$ cat src/rtl/tdm_demultiplexer_if.sv
// ----------------------------------------------------------------------------
// tdm_demultiplexer_if
//   Bundles the serial sample stream and the demultiplexed frame outputs of
//   tdm_demultiplexer.
//
//   Signals
//     en          sample-valid; din/sync are meaningful only when en=1
//     sync        frame-start marker, marks din as the slot-0 bit
//     din         serial time-division data bit
//     err_clr     clears the sticky sync_err flag
//     y[3:0]      last complete frame, y[k] = bit received in slot k
//     frame_valid one-cycle pulse on each y update
//     slot[1:0]   slot the next qualified sample will occupy
//     sync_err    sticky flag, sync seen mid-frame
//
//   Modports
//     master  stream source: drives en/sync/din/err_clr, observes outputs
//     slave   the demultiplexer itself
// ----------------------------------------------------------------------------
interface tdm_demultiplexer_if;
    logic       en;
    logic       sync;
    logic       din;
    logic       err_clr;
    logic [3:0] y;
    logic       frame_valid;
    logic [1:0] slot;
    logic       sync_err;

    modport master (
        output en, sync, din, err_clr,
        input  y, frame_valid, slot, sync_err
    );

    modport slave (
        input  en, sync, din, err_clr,
        output y, frame_valid, slot, sync_err
    );
endinterface

$ cat src/rtl/tdm_demultiplexer.sv
// ----------------------------------------------------------------------------
// tdm_demultiplexer
//   Four-channel time-division demultiplexer: the inverse of a 4-to-1 mux.
//   Each qualified serial bit is stored in the accumulator position given by
//   the slot counter. When slot 3 is filled, the full frame is published on
//   y together with a one-cycle frame_valid pulse. A sync marker forces the
//   current bit into slot 0. If sync arrives while a frame is partly
//   assembled, that partial frame is dropped and sync_err is raised.
//
//   Ports
//     clk    rising-edge clock
//     rst_n  synchronous active-low reset
//     bus    tdm_demultiplexer_if.slave (en, sync, din, err_clr in;
//            y, frame_valid, slot, sync_err out)
// ----------------------------------------------------------------------------
module tdm_demultiplexer (
    input  logic                  clk,
    input  logic                  rst_n,
    tdm_demultiplexer_if.slave    bus
);

    logic [3:0] acc_q, acc_d;
    logic [1:0] slot_q, slot_d;
    logic [3:0] y_q, y_d;
    logic       frame_valid_q, frame_valid_d;
    logic       sync_err_q, sync_err_d;
    logic       mid_frame_sync;

    always_comb begin
        acc_d          = acc_q;
        slot_d         = slot_q;
        y_d            = y_q;
        frame_valid_d  = 1'b0;
        mid_frame_sync = 1'b0;

        if (bus.en) begin
            if (bus.sync) begin
                // Realign: this bit starts a fresh frame in slot 0.
                acc_d          = {3'b000, bus.din};
                slot_d         = 2'd1;
                mid_frame_sync = (slot_q != 2'd0);
            end else begin
                acc_d[slot_q] = bus.din;
                slot_d        = slot_q + 2'd1;
                if (slot_q == 2'd3) begin
                    // Publish directly from din so the frame is visible one
                    // cycle after its last bit.
                    y_d           = {bus.din, acc_q[2:0]};
                    frame_valid_d = 1'b1;
                end
            end
        end

        // A new error in the same cycle as a clear must win.
        if (mid_frame_sync) begin
            sync_err_d = 1'b1;
        end else if (bus.err_clr) begin
            sync_err_d = 1'b0;
        end else begin
            sync_err_d = sync_err_q;
        end
    end

    always_ff @(posedge clk) begin
        if (!rst_n) begin
            acc_q         <= 4'b0000;
            slot_q        <= 2'd0;
            y_q           <= 4'b0000;
            frame_valid_q <= 1'b0;
            sync_err_q    <= 1'b0;
        end else begin
            acc_q         <= acc_d;
            slot_q        <= slot_d;
            y_q           <= y_d;
            frame_valid_q <= frame_valid_d;
            sync_err_q    <= sync_err_d;
        end
    end

    assign bus.y           = y_q;
    assign bus.frame_valid = frame_valid_q;
    assign bus.slot        = slot_q;
    assign bus.sync_err    = sync_err_q;

endmodule

$ cat src/flat_wrapper.sv
// flat-port wrapper written by rule: the top's interface ports become plain ports
module tdm_demultiplexer_flat 
  (clk, rst_n, bus_en, bus_sync, bus_din, bus_err_clr, bus_y, bus_frame_valid, bus_slot, bus_sync_err);
  tdm_demultiplexer_if bus_i ();
  input  logic clk;
  input  logic rst_n;
  input wire logic [$bits(bus_i.en)-1:0] bus_en;
  input wire logic [$bits(bus_i.sync)-1:0] bus_sync;
  input wire logic [$bits(bus_i.din)-1:0] bus_din;
  input wire logic [$bits(bus_i.err_clr)-1:0] bus_err_clr;
  output wire logic [$bits(bus_i.y)-1:0] bus_y;
  output wire logic [$bits(bus_i.frame_valid)-1:0] bus_frame_valid;
  output wire logic [$bits(bus_i.slot)-1:0] bus_slot;
  output wire logic [$bits(bus_i.sync_err)-1:0] bus_sync_err;
  assign bus_i.en = bus_en;
  assign bus_i.sync = bus_sync;
  assign bus_i.din = bus_din;
  assign bus_i.err_clr = bus_err_clr;
  assign bus_y = bus_i.y;
  assign bus_frame_valid = bus_i.frame_valid;
  assign bus_slot = bus_i.slot;
  assign bus_sync_err = bus_i.sync_err;
  tdm_demultiplexer u_core (.clk(clk), .rst_n(rst_n), .bus(bus_i));
endmodule
$ cat config.mk
export PLATFORM = ihp-sg13g2
export DESIGN_NAME = tdm_demultiplexer_flat
export DESIGN_NICKNAME = d
export VERILOG_FILES = /design/src/rtl/tdm_demultiplexer_if.sv /design/src/rtl/tdm_demultiplexer.sv /design/src/flat_wrapper.sv
export SDC_FILE = /design/constraint.sdc
export NUM_CORES = 1
export LEC_CHECK = 0
export ABC_AREA = 1
export ABC_CLOCK_PERIOD_IN_PS = 1850
export BUFFER_PORTS_ARGS = -buffer_cell sg13g2_buf_2
export CAP_MARGIN = 0
export CORE_AREA = 18 18 81 84
export CTS_CLUSTER_DIAMETER = 100
export DETAILED_ROUTE_END_ITERATION = 6
export DIE_AREA = 0 0 99 102
export GPL_TIMING_DRIVEN = 1
export PLACE_DENSITY_LB_ADDON = 0.08
export SLEW_MARGIN = 20
export SYNTH_ARGS = -nofsm -noshare
export SYNTH_HDL_FRONTEND = slang
export SYNTH_SLANG_ARGS = --single-unit
$ cat constraint.sdc
create_clock -name clk -period 1.85 [get_ports clk]
set_input_delay 0.0925 -clock clk [delete_from_list [all_inputs] [get_ports clk]]
set_output_delay 0.0925 -clock clk [all_outputs]
set_load 0.01 [all_outputs]
==> results of run 1 <==
[report_power, final]
part	total [mW]	internal, mW	switching, mW
Clock	0.0883	0.0342	0.0540
Combinational	0.0312	0.0129	0.0183
Sequential	0.332	0.327	0.00492
Total	0.451	0.374	0.0773
[metrics by stage]
stage	cell area, um^2	hold WS, ns	power [mW]
2_1_floorplan	1090	0.178	0.356
3_3_place_gp	1200	0.296	0.370
3_5_place_dp	1200	0.289	0.370
4_1_cts	1240	0.0893	0.459
5_1_grt	1240	0.0858	0.472
6_report	1240	0.102	0.451
[critical path: stages, from the launching register on]
cell and delay, ns:
dfrbpq_1 0.29, nand2_2 0.07, nor2_2 0.14, nor2_1 0.07, nor3_2 0.09
[flip-flops by register name, summed over array words and instances, names as in the netlist]
signal,flops
u_core.bus.y,4
u_core.acc_q,3
u_core.bus.slot,2
u_core.bus.frame_valid,1
u_core.bus.sync_err,1
[cells in the final DEF (no fill, tap or decap)]
cell	count
nand2_1	9
nand3_1	2
nor3_2	4
nor2_1	10
tiehi	11
nor2b_1	2
inv_2	1
xor2_1	1
a21oi_1	3
nand2_2	2
inv_1	7
nor2_2	5
inv_4	1
o21ai_1	3
dfrbpq_1	11
nand3b_1	1
buf_2	16
and2_1	1
nand2b_1	1
[logic make-up after synthesis]
kind of cell	Yosys count	share of synthesized area
AO/OA/AOI/OAI	6	0.0538
buffers and inverters	8	0.0502
other	1	0.00717
flip-flops	11	0.532
XOR/XNOR	1	0.0143
AND/OR/NAND/NOR	37	0.342
[worst min-delay path by stage]
stage                     cells after the start     from         endpoint  slack (ns)
final                                         3    rst_n  u_core.acc_q[0]        0.10
after global routing                          3  bus_din  u_core.bus.y[3]        0.09
after CTS                                     3  bus_din  u_core.bus.y[3]        0.09
after detailed placement                      3  bus_din  u_core.bus.y[3]        0.29
after global placement                        3    rst_n  u_core.acc_q[0]        0.30
after floorplan                               2    rst_n  u_core.acc_q[0]        0.18
[layout make-up]
type	count	area, um^2	share of cell area
Timing Repair Buffer	13	118	0.0954
Tie cell	11	79.8	0.0646
Multi-Input combinational cell	44	415	0.336
Clock buffer	3	27.2	0.0220
Clock inverter	1	5.44	0.00441
Sequential cell	11	539	0.436
Inverter	8	50.8	0.0411
[routing by layer]
| metal | vias to the layer above | GRT usage | share of wire |
|---|---|---|---|
| Metal4 | 0 | 0 | 0 |
| Metal1 | 252 | - | - |
| Metal2 | 181 | 0.0663 | 0.54 |
| Metal3 | 0 | 0.0457 | 0.46 |
| Metal5 | - | 0 | 0 |
==> results.json, run 1 <==
{
  "outcome": "complete, no violations",
  "post-cts-setup-buffer-count": 0,
  "first_global_vias": 460,
  "io_pins": 14,
  "drv_fanout": 0,
  "cts.sink_count": 11,
  "dr_wl_metal4_um": 0,
  "clk_pin_slew_ns": 0.07,
  "r2r-end": "u_core.bus.y[1]",
  "cts_hold_buf": 0,
  "worst-r2r-cell-count": 4,
  "fin_nets": 98,
  "cts_resized": 0,
  "avgSynthCellArea_um2": 15.8,
  "end_kind": "flop",
  "die_y_um": 102,
  "synthCells": 64,
  "synthMostInstantiatedCell": "dfrbpq_1",
  "nWellTaps": 0,
  "grt_start_max_net_pins": 9,
  "diodes": 0,
  "synth-seq-cells": 11,
  "io_buffers": 13,
  "ant_nets": 0,
  "post-place-ws_ns": 1.09,
  "required_ns": 1.89,
  "grt_antenna_before_repair": 0,
  "slew_headroom": 0.928,
  "avgViaCountPerCell": 4.76,
  "die_w_um": 99,
  "wl_metal2_um": 961,
  "slew_viol_final": 0,
  "worst_pin_slew_ns": 0.181,
  "drt_wl_total_um": 1780,
  "area_delta_synth_final_pct": 22.0,
  "critPathCapture": "u_core.bus.y[1]",
  "total_leakage_power_nw": 175,
  "clock-root-buffer": "buf_2",
  "yosys_warnings": 1,
  "place_inst": 87,
  "period_share": 0.429,
  "vias": 433,
  "clk_latency_ns": 0.17,
  "clockBufferDepth": 2,
  "wl_metal3_um": 817,
  "routabilityCongestion": 0.497,
  "yosys.area.top_type": "dfrbpq_1",
  "cp_max_fo": 8,
  "initial_core_util": 0.252,
  "post-route-min-period_ns": 0.793,
  "hold_viol": 0,
  "max_freq_mhz": 1260,
  "tritoncts": "done",
  "netlist_area_um2": 1010,
  "tns_ns": 0,
  "critPathArrivalTime_ns": 0.83,
  "r2r_setup_slack_ns": 1.06,
  "drt-initial-drc-count": 20,
  "synth_ff_type": "dfrbpq_1",
  "drv_cap": 0,
  "fp-row-count": 17,
  "wl_per_cell_um": 19.5,
  "numCtsBuffers": 3,
  "r2r-start": "u_core.bus.slot[0]",
  "rsz0062_at_grt": "no",
  "yosysUniqueCellTypes": 18,
  "coreArea_um2": 4010,
  "clock_skew_ns": 0.00853,
  "dieArea_um2": 10100,
  "track_usage": 0.0275,
  "final_core_util": 0.308,
  "setup_violations": 0,
  "n_fill_cell": 289,
  "powerDensity_nw_per_um2": 365,
  "grt_overflow": 0,
  "ys_seq_area_frac": 0.532,
  "drive_above_1_share": 0.319,
  "instances_no_fill": 91,
  "crit_start": "u_core.bus.slot[0]",
  "yosys-top-cells-count": "dfrbpq_1 (11), nor2_1 (10), nand2_1 (9)",
  "first_pass_iters": 3,
  "htreeDepth": 1,
  "cp-start-kind": "flop",
  "max-vdd-ir-drop_mv": 1.69,
  "critPathKind": "reg2reg",
  "finalWorstSetupSlack_ns": 1.06,
  "synthTopCellsByArea": "dfrbpq_1 (53%), nor2_1 (7.2%), nand2_1 (6.5%)",
  "post-route-drc-count": 0,
  "synth_top_area_share": 0.532,
  "hp-class": "in2reg",
  "grt_pass1_wl_um": 2920
}
Note: power is estimated with default switching activity, not from simulation.
==> inputs of run 2 (changes only) <==
ABC_AREA = 0   (was 1)
ABC_CLOCK_PERIOD_IN_PS = 800   (was 1850)
clock period = 0.8 ns   (was 1.85 ns; I/O delays follow)
==> run 2 against run 1 <==
  * Sequential cell count is the same
  * Critical path type unchanged
  * Highest routed layer is now Metal5
  * Synthesized cell count decreased by 16%
  * Clock skew fell by 0.0063 ns
  * Wire length fell by 7.3%
  * Utilization decreased by 0.72 points
  * Total power up 130%
  * Worst hold slack got worse by 0.039 ns
  * Combinational power increased by 110%
  * Die area unchanged
==> results.json, run 2 <==
{
  "synthTopCellsByArea": "dfrbpq_1 (56%), mux2_1 (9.3%), and2_1 (8.4%)",
  "grtUsagemetal3": 0.0401,
  "end_kind": "flop",
  "top_usage_layer": "Metal2",
  "grt_overflow": 0,
  "clk_latency_ns": 0.17,
  "drv_fanout": 0,
  "first_pass_iters": 4,
  "diodes": 0,
  "stdcell_area_um2": 1210,
  "drt-initial-drc-count": 31,
  "clk_pin_slew_ns": 0.07,
  "avgViaCountPerCell": 5.01,
  "yosys-top-cells-count": "dfrbpq_1 (11), and2_1 (9), mux2_1 (5)",
  "yosys.area.top_type": "dfrbpq_1",
  "cp-start-kind": "flop",
  "area_delta_synth_final_pct": 24.3,
  "globalRoutemetal4Util": 0,
  "wl_per_cell_um": 19.9,
  "rsz0062_at_grt": "no",
  "cts_resized": 0,
  "grt_start_max_net_pins": 9,
  "powerDensity_nw_per_um2": 848,
  "initial_core_util": 0.242,
  "r2r-end": "u_core.acc_q[0]",
  "slew_headroom": 0.958,
  "hp-class": "in2reg",
  "coreArea_um2": 4010,
  "multi_input_area_um2": 386,
  "post-route-min-period_ns": 0.709,
  "first_global_vias": 433,
  "die_w_um": 99,
  "tritoncts": "done",
  "final_cell_mix": "buf_2 (17), tiehi (11), and2_1 (9), dfrbpq_1 (9), mux2_1 (5)",
  "largest_register_ffs": 4,
  "synthCells": 54,
  "r2r-start": "u_core.bus.slot[0]",
  "outcome": "complete, no violations",
  "regArea_um2": 543,
  "yosysUniqueCellTypes": 18,
  "routabilityCongestion": 0.490,
  "nWellTaps": 0,
  "drive_above_1_share": 0.241,
  "worst_pin_slew_ns": 0.107,
  "tns_ns": 0,
  "required_ns": 0.86,
  "yosys_warnings": 1,
  "critPathArrivalTime_ns": 0.77,
  "cp_max_fo": 8,
  "synth_ff_type": "dfrbpq_1",
  "synth-seq-cells": 11,
  "grt.metal2_usage": 0.0606,
  "track_usage": 0.0247,
  "clock_skew_ns": 0.00218,
  "hold_viol": 0,
  "worst-r2r-cell-count": 3,
  "synthMostInstantiatedCell": "dfrbpq_1",
  "ys_seq_area_frac": 0.555,
  "final_core_util": 0.301,
  "setup_violations": 0,
  "grt_pass1_wl_um": 2580,
  "die_y_um": 102,
  "critPathKind": "reg2reg",
  "dpl.hpwl_um": 1340,
  "placed_area_um2": 1170,
  "fp-row-count": 17,
  "htreeDepth": 1,
  "netlist_area_um2": 971,
  "clock-root-buffer": "buf_2",
  "max-vdd-ir-drop_mv": 3.28,
  "slew_viol_final": 0,
  "total_leakage_power_nw": 176,
  "drt_wl_total_um": 1650,
  "n_fill_cell": 289,
  "vias": 416,
  "cts_hold_buf": 0,
  "dieArea_um2": 10100,
  "drv_cap": 0,
  "grt_antenna_before_repair": 0,
  "io_buffers": 13,
  "crit_start": "u_core.bus.slot[0]",
  "io_pins": 14,
  "post-cts-setup-buffer-count": 0,
  "avgSynthCellArea_um2": 18.0,
  "critPathCapture": "u_core.acc_q[0]",
  "post-route-drc-count": 0,
  "cts.sink_count": 11,
  "clockBufferDepth": 2,
  "numCtsBuffers": 3,
  "synth_top_area_share": 0.555,
  "period_share": 0.886,
  "layout_commonest_cell": "buf_2",
  "ant_nets": 0,
  "p_total_mw": 1.02,
  "fin_nets": 90,
  "max_freq_mhz": 1410,
  "r2r_setup_slack_ns": 0.09
}
[run 2: layout make-up]
type / count / area share
multi-input cells: 37 / 0.320
inverters: 3 / 0.0135
clock inverters: 1 / 0.00451
repair buffers: 17 / 0.123
flip-flops and latches: 11 / 0.450
clock buffers: 3 / 0.0226
tie cells: 11 / 0.0662
[run 2: report_power, final]
group | internal, mW | switching [mW]
combinational | 0.0298 | 0.0366
sequential | 0.753 | 0.00763
clock | 0.0788 | 0.116
total | 0.862 | 0.161
[run 2: critical path, stage by stage, from the launching register on]
cell and delay, ns:
dfrbpq_2 0.24, nor2_1 0.07, o21ai_1 0.11, mux2_1 0.18
[run 2: logic make-up (layout without fill, tap and decap cells)]
| kind of cell | Yosys count | in the layout | synth area share |
|---|---|---|---|
| AND/OR/NAND/NOR | 23 | 23 | 0.217 |
| flip-flops | 11 | 11 | 0.555 |
| AO/OA/AOI/OAI | 9 | 9 | 0.0878 |
| multiplexers | 5 | 5 | 0.0935 |
| buffers and inverters | 5 | 24 | 0.0393 |
| other | 1 | 11 | 0.00748 |
[run 2: routing by layer]
metal	part of all wire	routed length, um
Metal5	0.0018	3
Metal4	0.012	19
Metal3	0.49	812
Metal2	0.49	812
[run 2: worst min path at each step]
stage | end | slack [ns] | start | depth (start not counted)
3_5_place_dp | u_core.bus.sync_err | 0.25 | rst_n | 2
4_1_cts | u_core.bus.sync_err | 0.06 | rst_n | 2
3_3_place_gp | u_core.bus.sync_err | 0.25 | rst_n | 2
2_1_floorplan | u_core.acc_q[1] | 0.15 | bus_din | 2
6_report | u_core.bus.sync_err | 0.06 | rst_n | 2
5_1_grt | u_core.bus.sync_err | 0.06 | rst_n | 2
[run 2: per-stage QoR]
stage,worst slack [ns],cells,hold slack (ns)
3_3_place_gp,0.00438,79,0.246
2_1_floorplan,0.0733,64,0.151
3_5_place_dp,0.0542,79,0.247
5_1_grt,0.0416,83,0.0569
4_1_cts,0.0357,83,0.0575
6_report,0.0911,83,0.0628
==> inputs of run 3 (changes only) <==
ABC_CLOCK_PERIOD_IN_PS = 850   (was 800)
clock period = 0.85 ns   (was 0.8 ns; I/O delays follow)
==> run 3 against run 2 <==
  * Fmax fell by 4.4%
  * Wire length increased by 1.6%
  * Via count decreased by 0.72%
  * Global-route usage grew 0.15 points
  * Worst hold slack got worse by 0.0058 ns
  * Register-to-register slack improved by 0.02 ns
  * Utilization up 0.23 points
  * Highest routed layer is now Metal4
==> results.json, run 3 (same netlist as run 2, synthesis figures left out) <==
{
  "outcome": "complete, no violations",
  "clock_skew_ns": 0.00388,
  "io_pins": 14,
  "clk_pin_slew_ns": 0.06,
  "vias": 413,
  "worstPathCellList": "nand3_1 > buf_1 > mux2_1",
  "instances_no_fill": 83,
  "slew_headroom": 0.949,
  "worst-r2r-cell-count": 3,
  "stdcell_area_um2": 1220,
  "end_kind": "flop",
  "grt_overflow": 0,
  "nWellTaps": 0,
  "dieArea_um2": 10100,
  "clock-root-buffer": "buf_2",
  "post-place-ws_ns": 0.0200,
  "numCtsBuffers": 3,
  "placed_area_um2": 1170,
  "drv_fanout": 0,
  "hold_ws_ns": 0.0570,
  "drt-initial-drc-count": 41,
  "post-route-drc-count": 0,
  "die_y_um": 102,
  "fin_nets": 90,
  "post-cts-setup-buffer-count": 0,
  "grt_pass1_wl_um": 2750,
  "wl_metal2_um": 851,
  "critPathCapture": "u_core.bus.y[3]",
  "drt_wl_total_um": 1680,
  "avgViaCountPerCell": 4.98,
  "layout_commonest_cell": "buf_2",
  "cp-start-kind": "flop",
  "largest_register_ffs": 4,
  "critPathTopFamily": "flip-flops",
  "critPathArrivalTime_ns": 0.79,
  "crit_cells": 3,
  "drive_above_1_share": 0.253,
  "place_inst": 79,
  "clockBufferDepth": 2,
  "hp-class": "in2reg",
  "area_delta_synth_final_pct": 25.2,
  "clk_latency_ns": 0.16,
  "fp-row-count": 17,
  "total_leakage_power_nw": 176,
  "coreArea_um2": 4010,
  "cp_max_fo": 8,
  "htreeDepth": 1,
  "wl_per_cell_um": 20.2,
  "period_share": 0.872,
  "post-route-min-period_ns": 0.741,
  "final_cell_mix": "buf_2 (16), tiehi (11), and2_1 (9), dfrbpq_1 (9), mux2_1 (5)",
  "worst_pin_slew_ns": 0.127,
  "track_usage": 0.0262,
  "crit_start": "u_core.bus.slot[1]",
  "r2r-start": "u_core.bus.slot[1]",
  "tns_ns": 0,
  "finalWorstSetupSlack_ns": 0.109,
  "first_global_vias": 447,
  "wl_metal3_um": 812,
  "routabilityCongestion": 0.491,
  "max_freq_mhz": 1350,
  "diodes": 0,
  "final_core_util": 0.303,
  "r2r_setup_slack_ns": 0.11,
  "dpl.hpwl_um": 1320,
  "slowest_stage": "dfrbpq_2",
  "cts.sink_count": 11,
  "grt_start_max_net_pins": 9,
  "critPathKind": "reg2reg",
  "initial_core_util": 0.242,
  "tritoncts": "done",
  "timing.critical_path.buf_inv": 1,
  "dr_wl_metal4_um": 11,
  "first_pass_iters": 4,
  "powerDensity_nw_per_um2": 791,
  "hold_viol": 0,
  "rsz0062_at_grt": "no",
  "cpPeakStageDelay_ns": 0.25,
  "ant_nets": 0,
  "die_w_um": 99,
  "setup_violations": 0,
  "grt_antenna_before_repair": 0,
  "required_ns": 0.90,
  "slew_viol_final": 0,
  "drv_cap": 0,
  "max-vdd-ir-drop_mv": 3.20,
  "io_buffers": 13,
  "p_total_mw": 0.962,
  "r2r-end": "u_core.bus.y[3]"
}
[run 3: repair_timing]
action	CTS	global route
hold buffers	0	0
gates resized for setup	1	4
setup endpoints to repair	1	5
cloned	0	0
pin swaps	0	1
[run 3: layout make-up]
cell class,count,area [um^2]
inverters,3,16.3
repair buffers,17,154
fillers,284,2790
tie cells,11,79.8
multi-input cells,37,390
clock buffers,3,27.2
flip-flops and latches,11,543
clock inverters,1,5.44
[run 3: how the worst min path moves through the flow]
| stage | start | slack (ns) | end | depth (start not counted) |
|---|---|---|---|---|
| 2_1_floorplan | bus_din | 0.15 | u_core.acc_q[1] | 2 |
| 3_3_place_gp | rst_n | 0.24 | u_core.bus.sync_err | 2 |
| 3_5_place_dp | rst_n | 0.24 | u_core.bus.sync_err | 2 |
| 4_1_cts | rst_n | 0.06 | u_core.bus.sync_err | 2 |
| 5_1_grt | rst_n | 0.05 | u_core.bus.sync_err | 2 |
| 6_report | rst_n | 0.06 | u_core.bus.sync_err | 2 |
[run 3: power by group]
| part | switching (mW) | internal, mW | total, mW |
|---|---|---|---|
| Clock | 0.104 | 0.0740 | 0.178 |
| Sequential | 0.00609 | 0.710 | 0.716 |
| Combinational | 0.0372 | 0.0313 | 0.0685 |
| Total | 0.147 | 0.815 | 0.962 |
[run 3: routing by layer]
| layer | track usage | vias up | share of wire |
|---|---|---|---|
| Metal4 | 0 | 0 | 0.0066 |
| Metal1 | - | 235 | - |
| Metal5 | 0 | - | 0 |
| Metal2 | 0.0621 | 170 | 0.51 |
| Metal3 | 0.0442 | 8 | 0.48 |
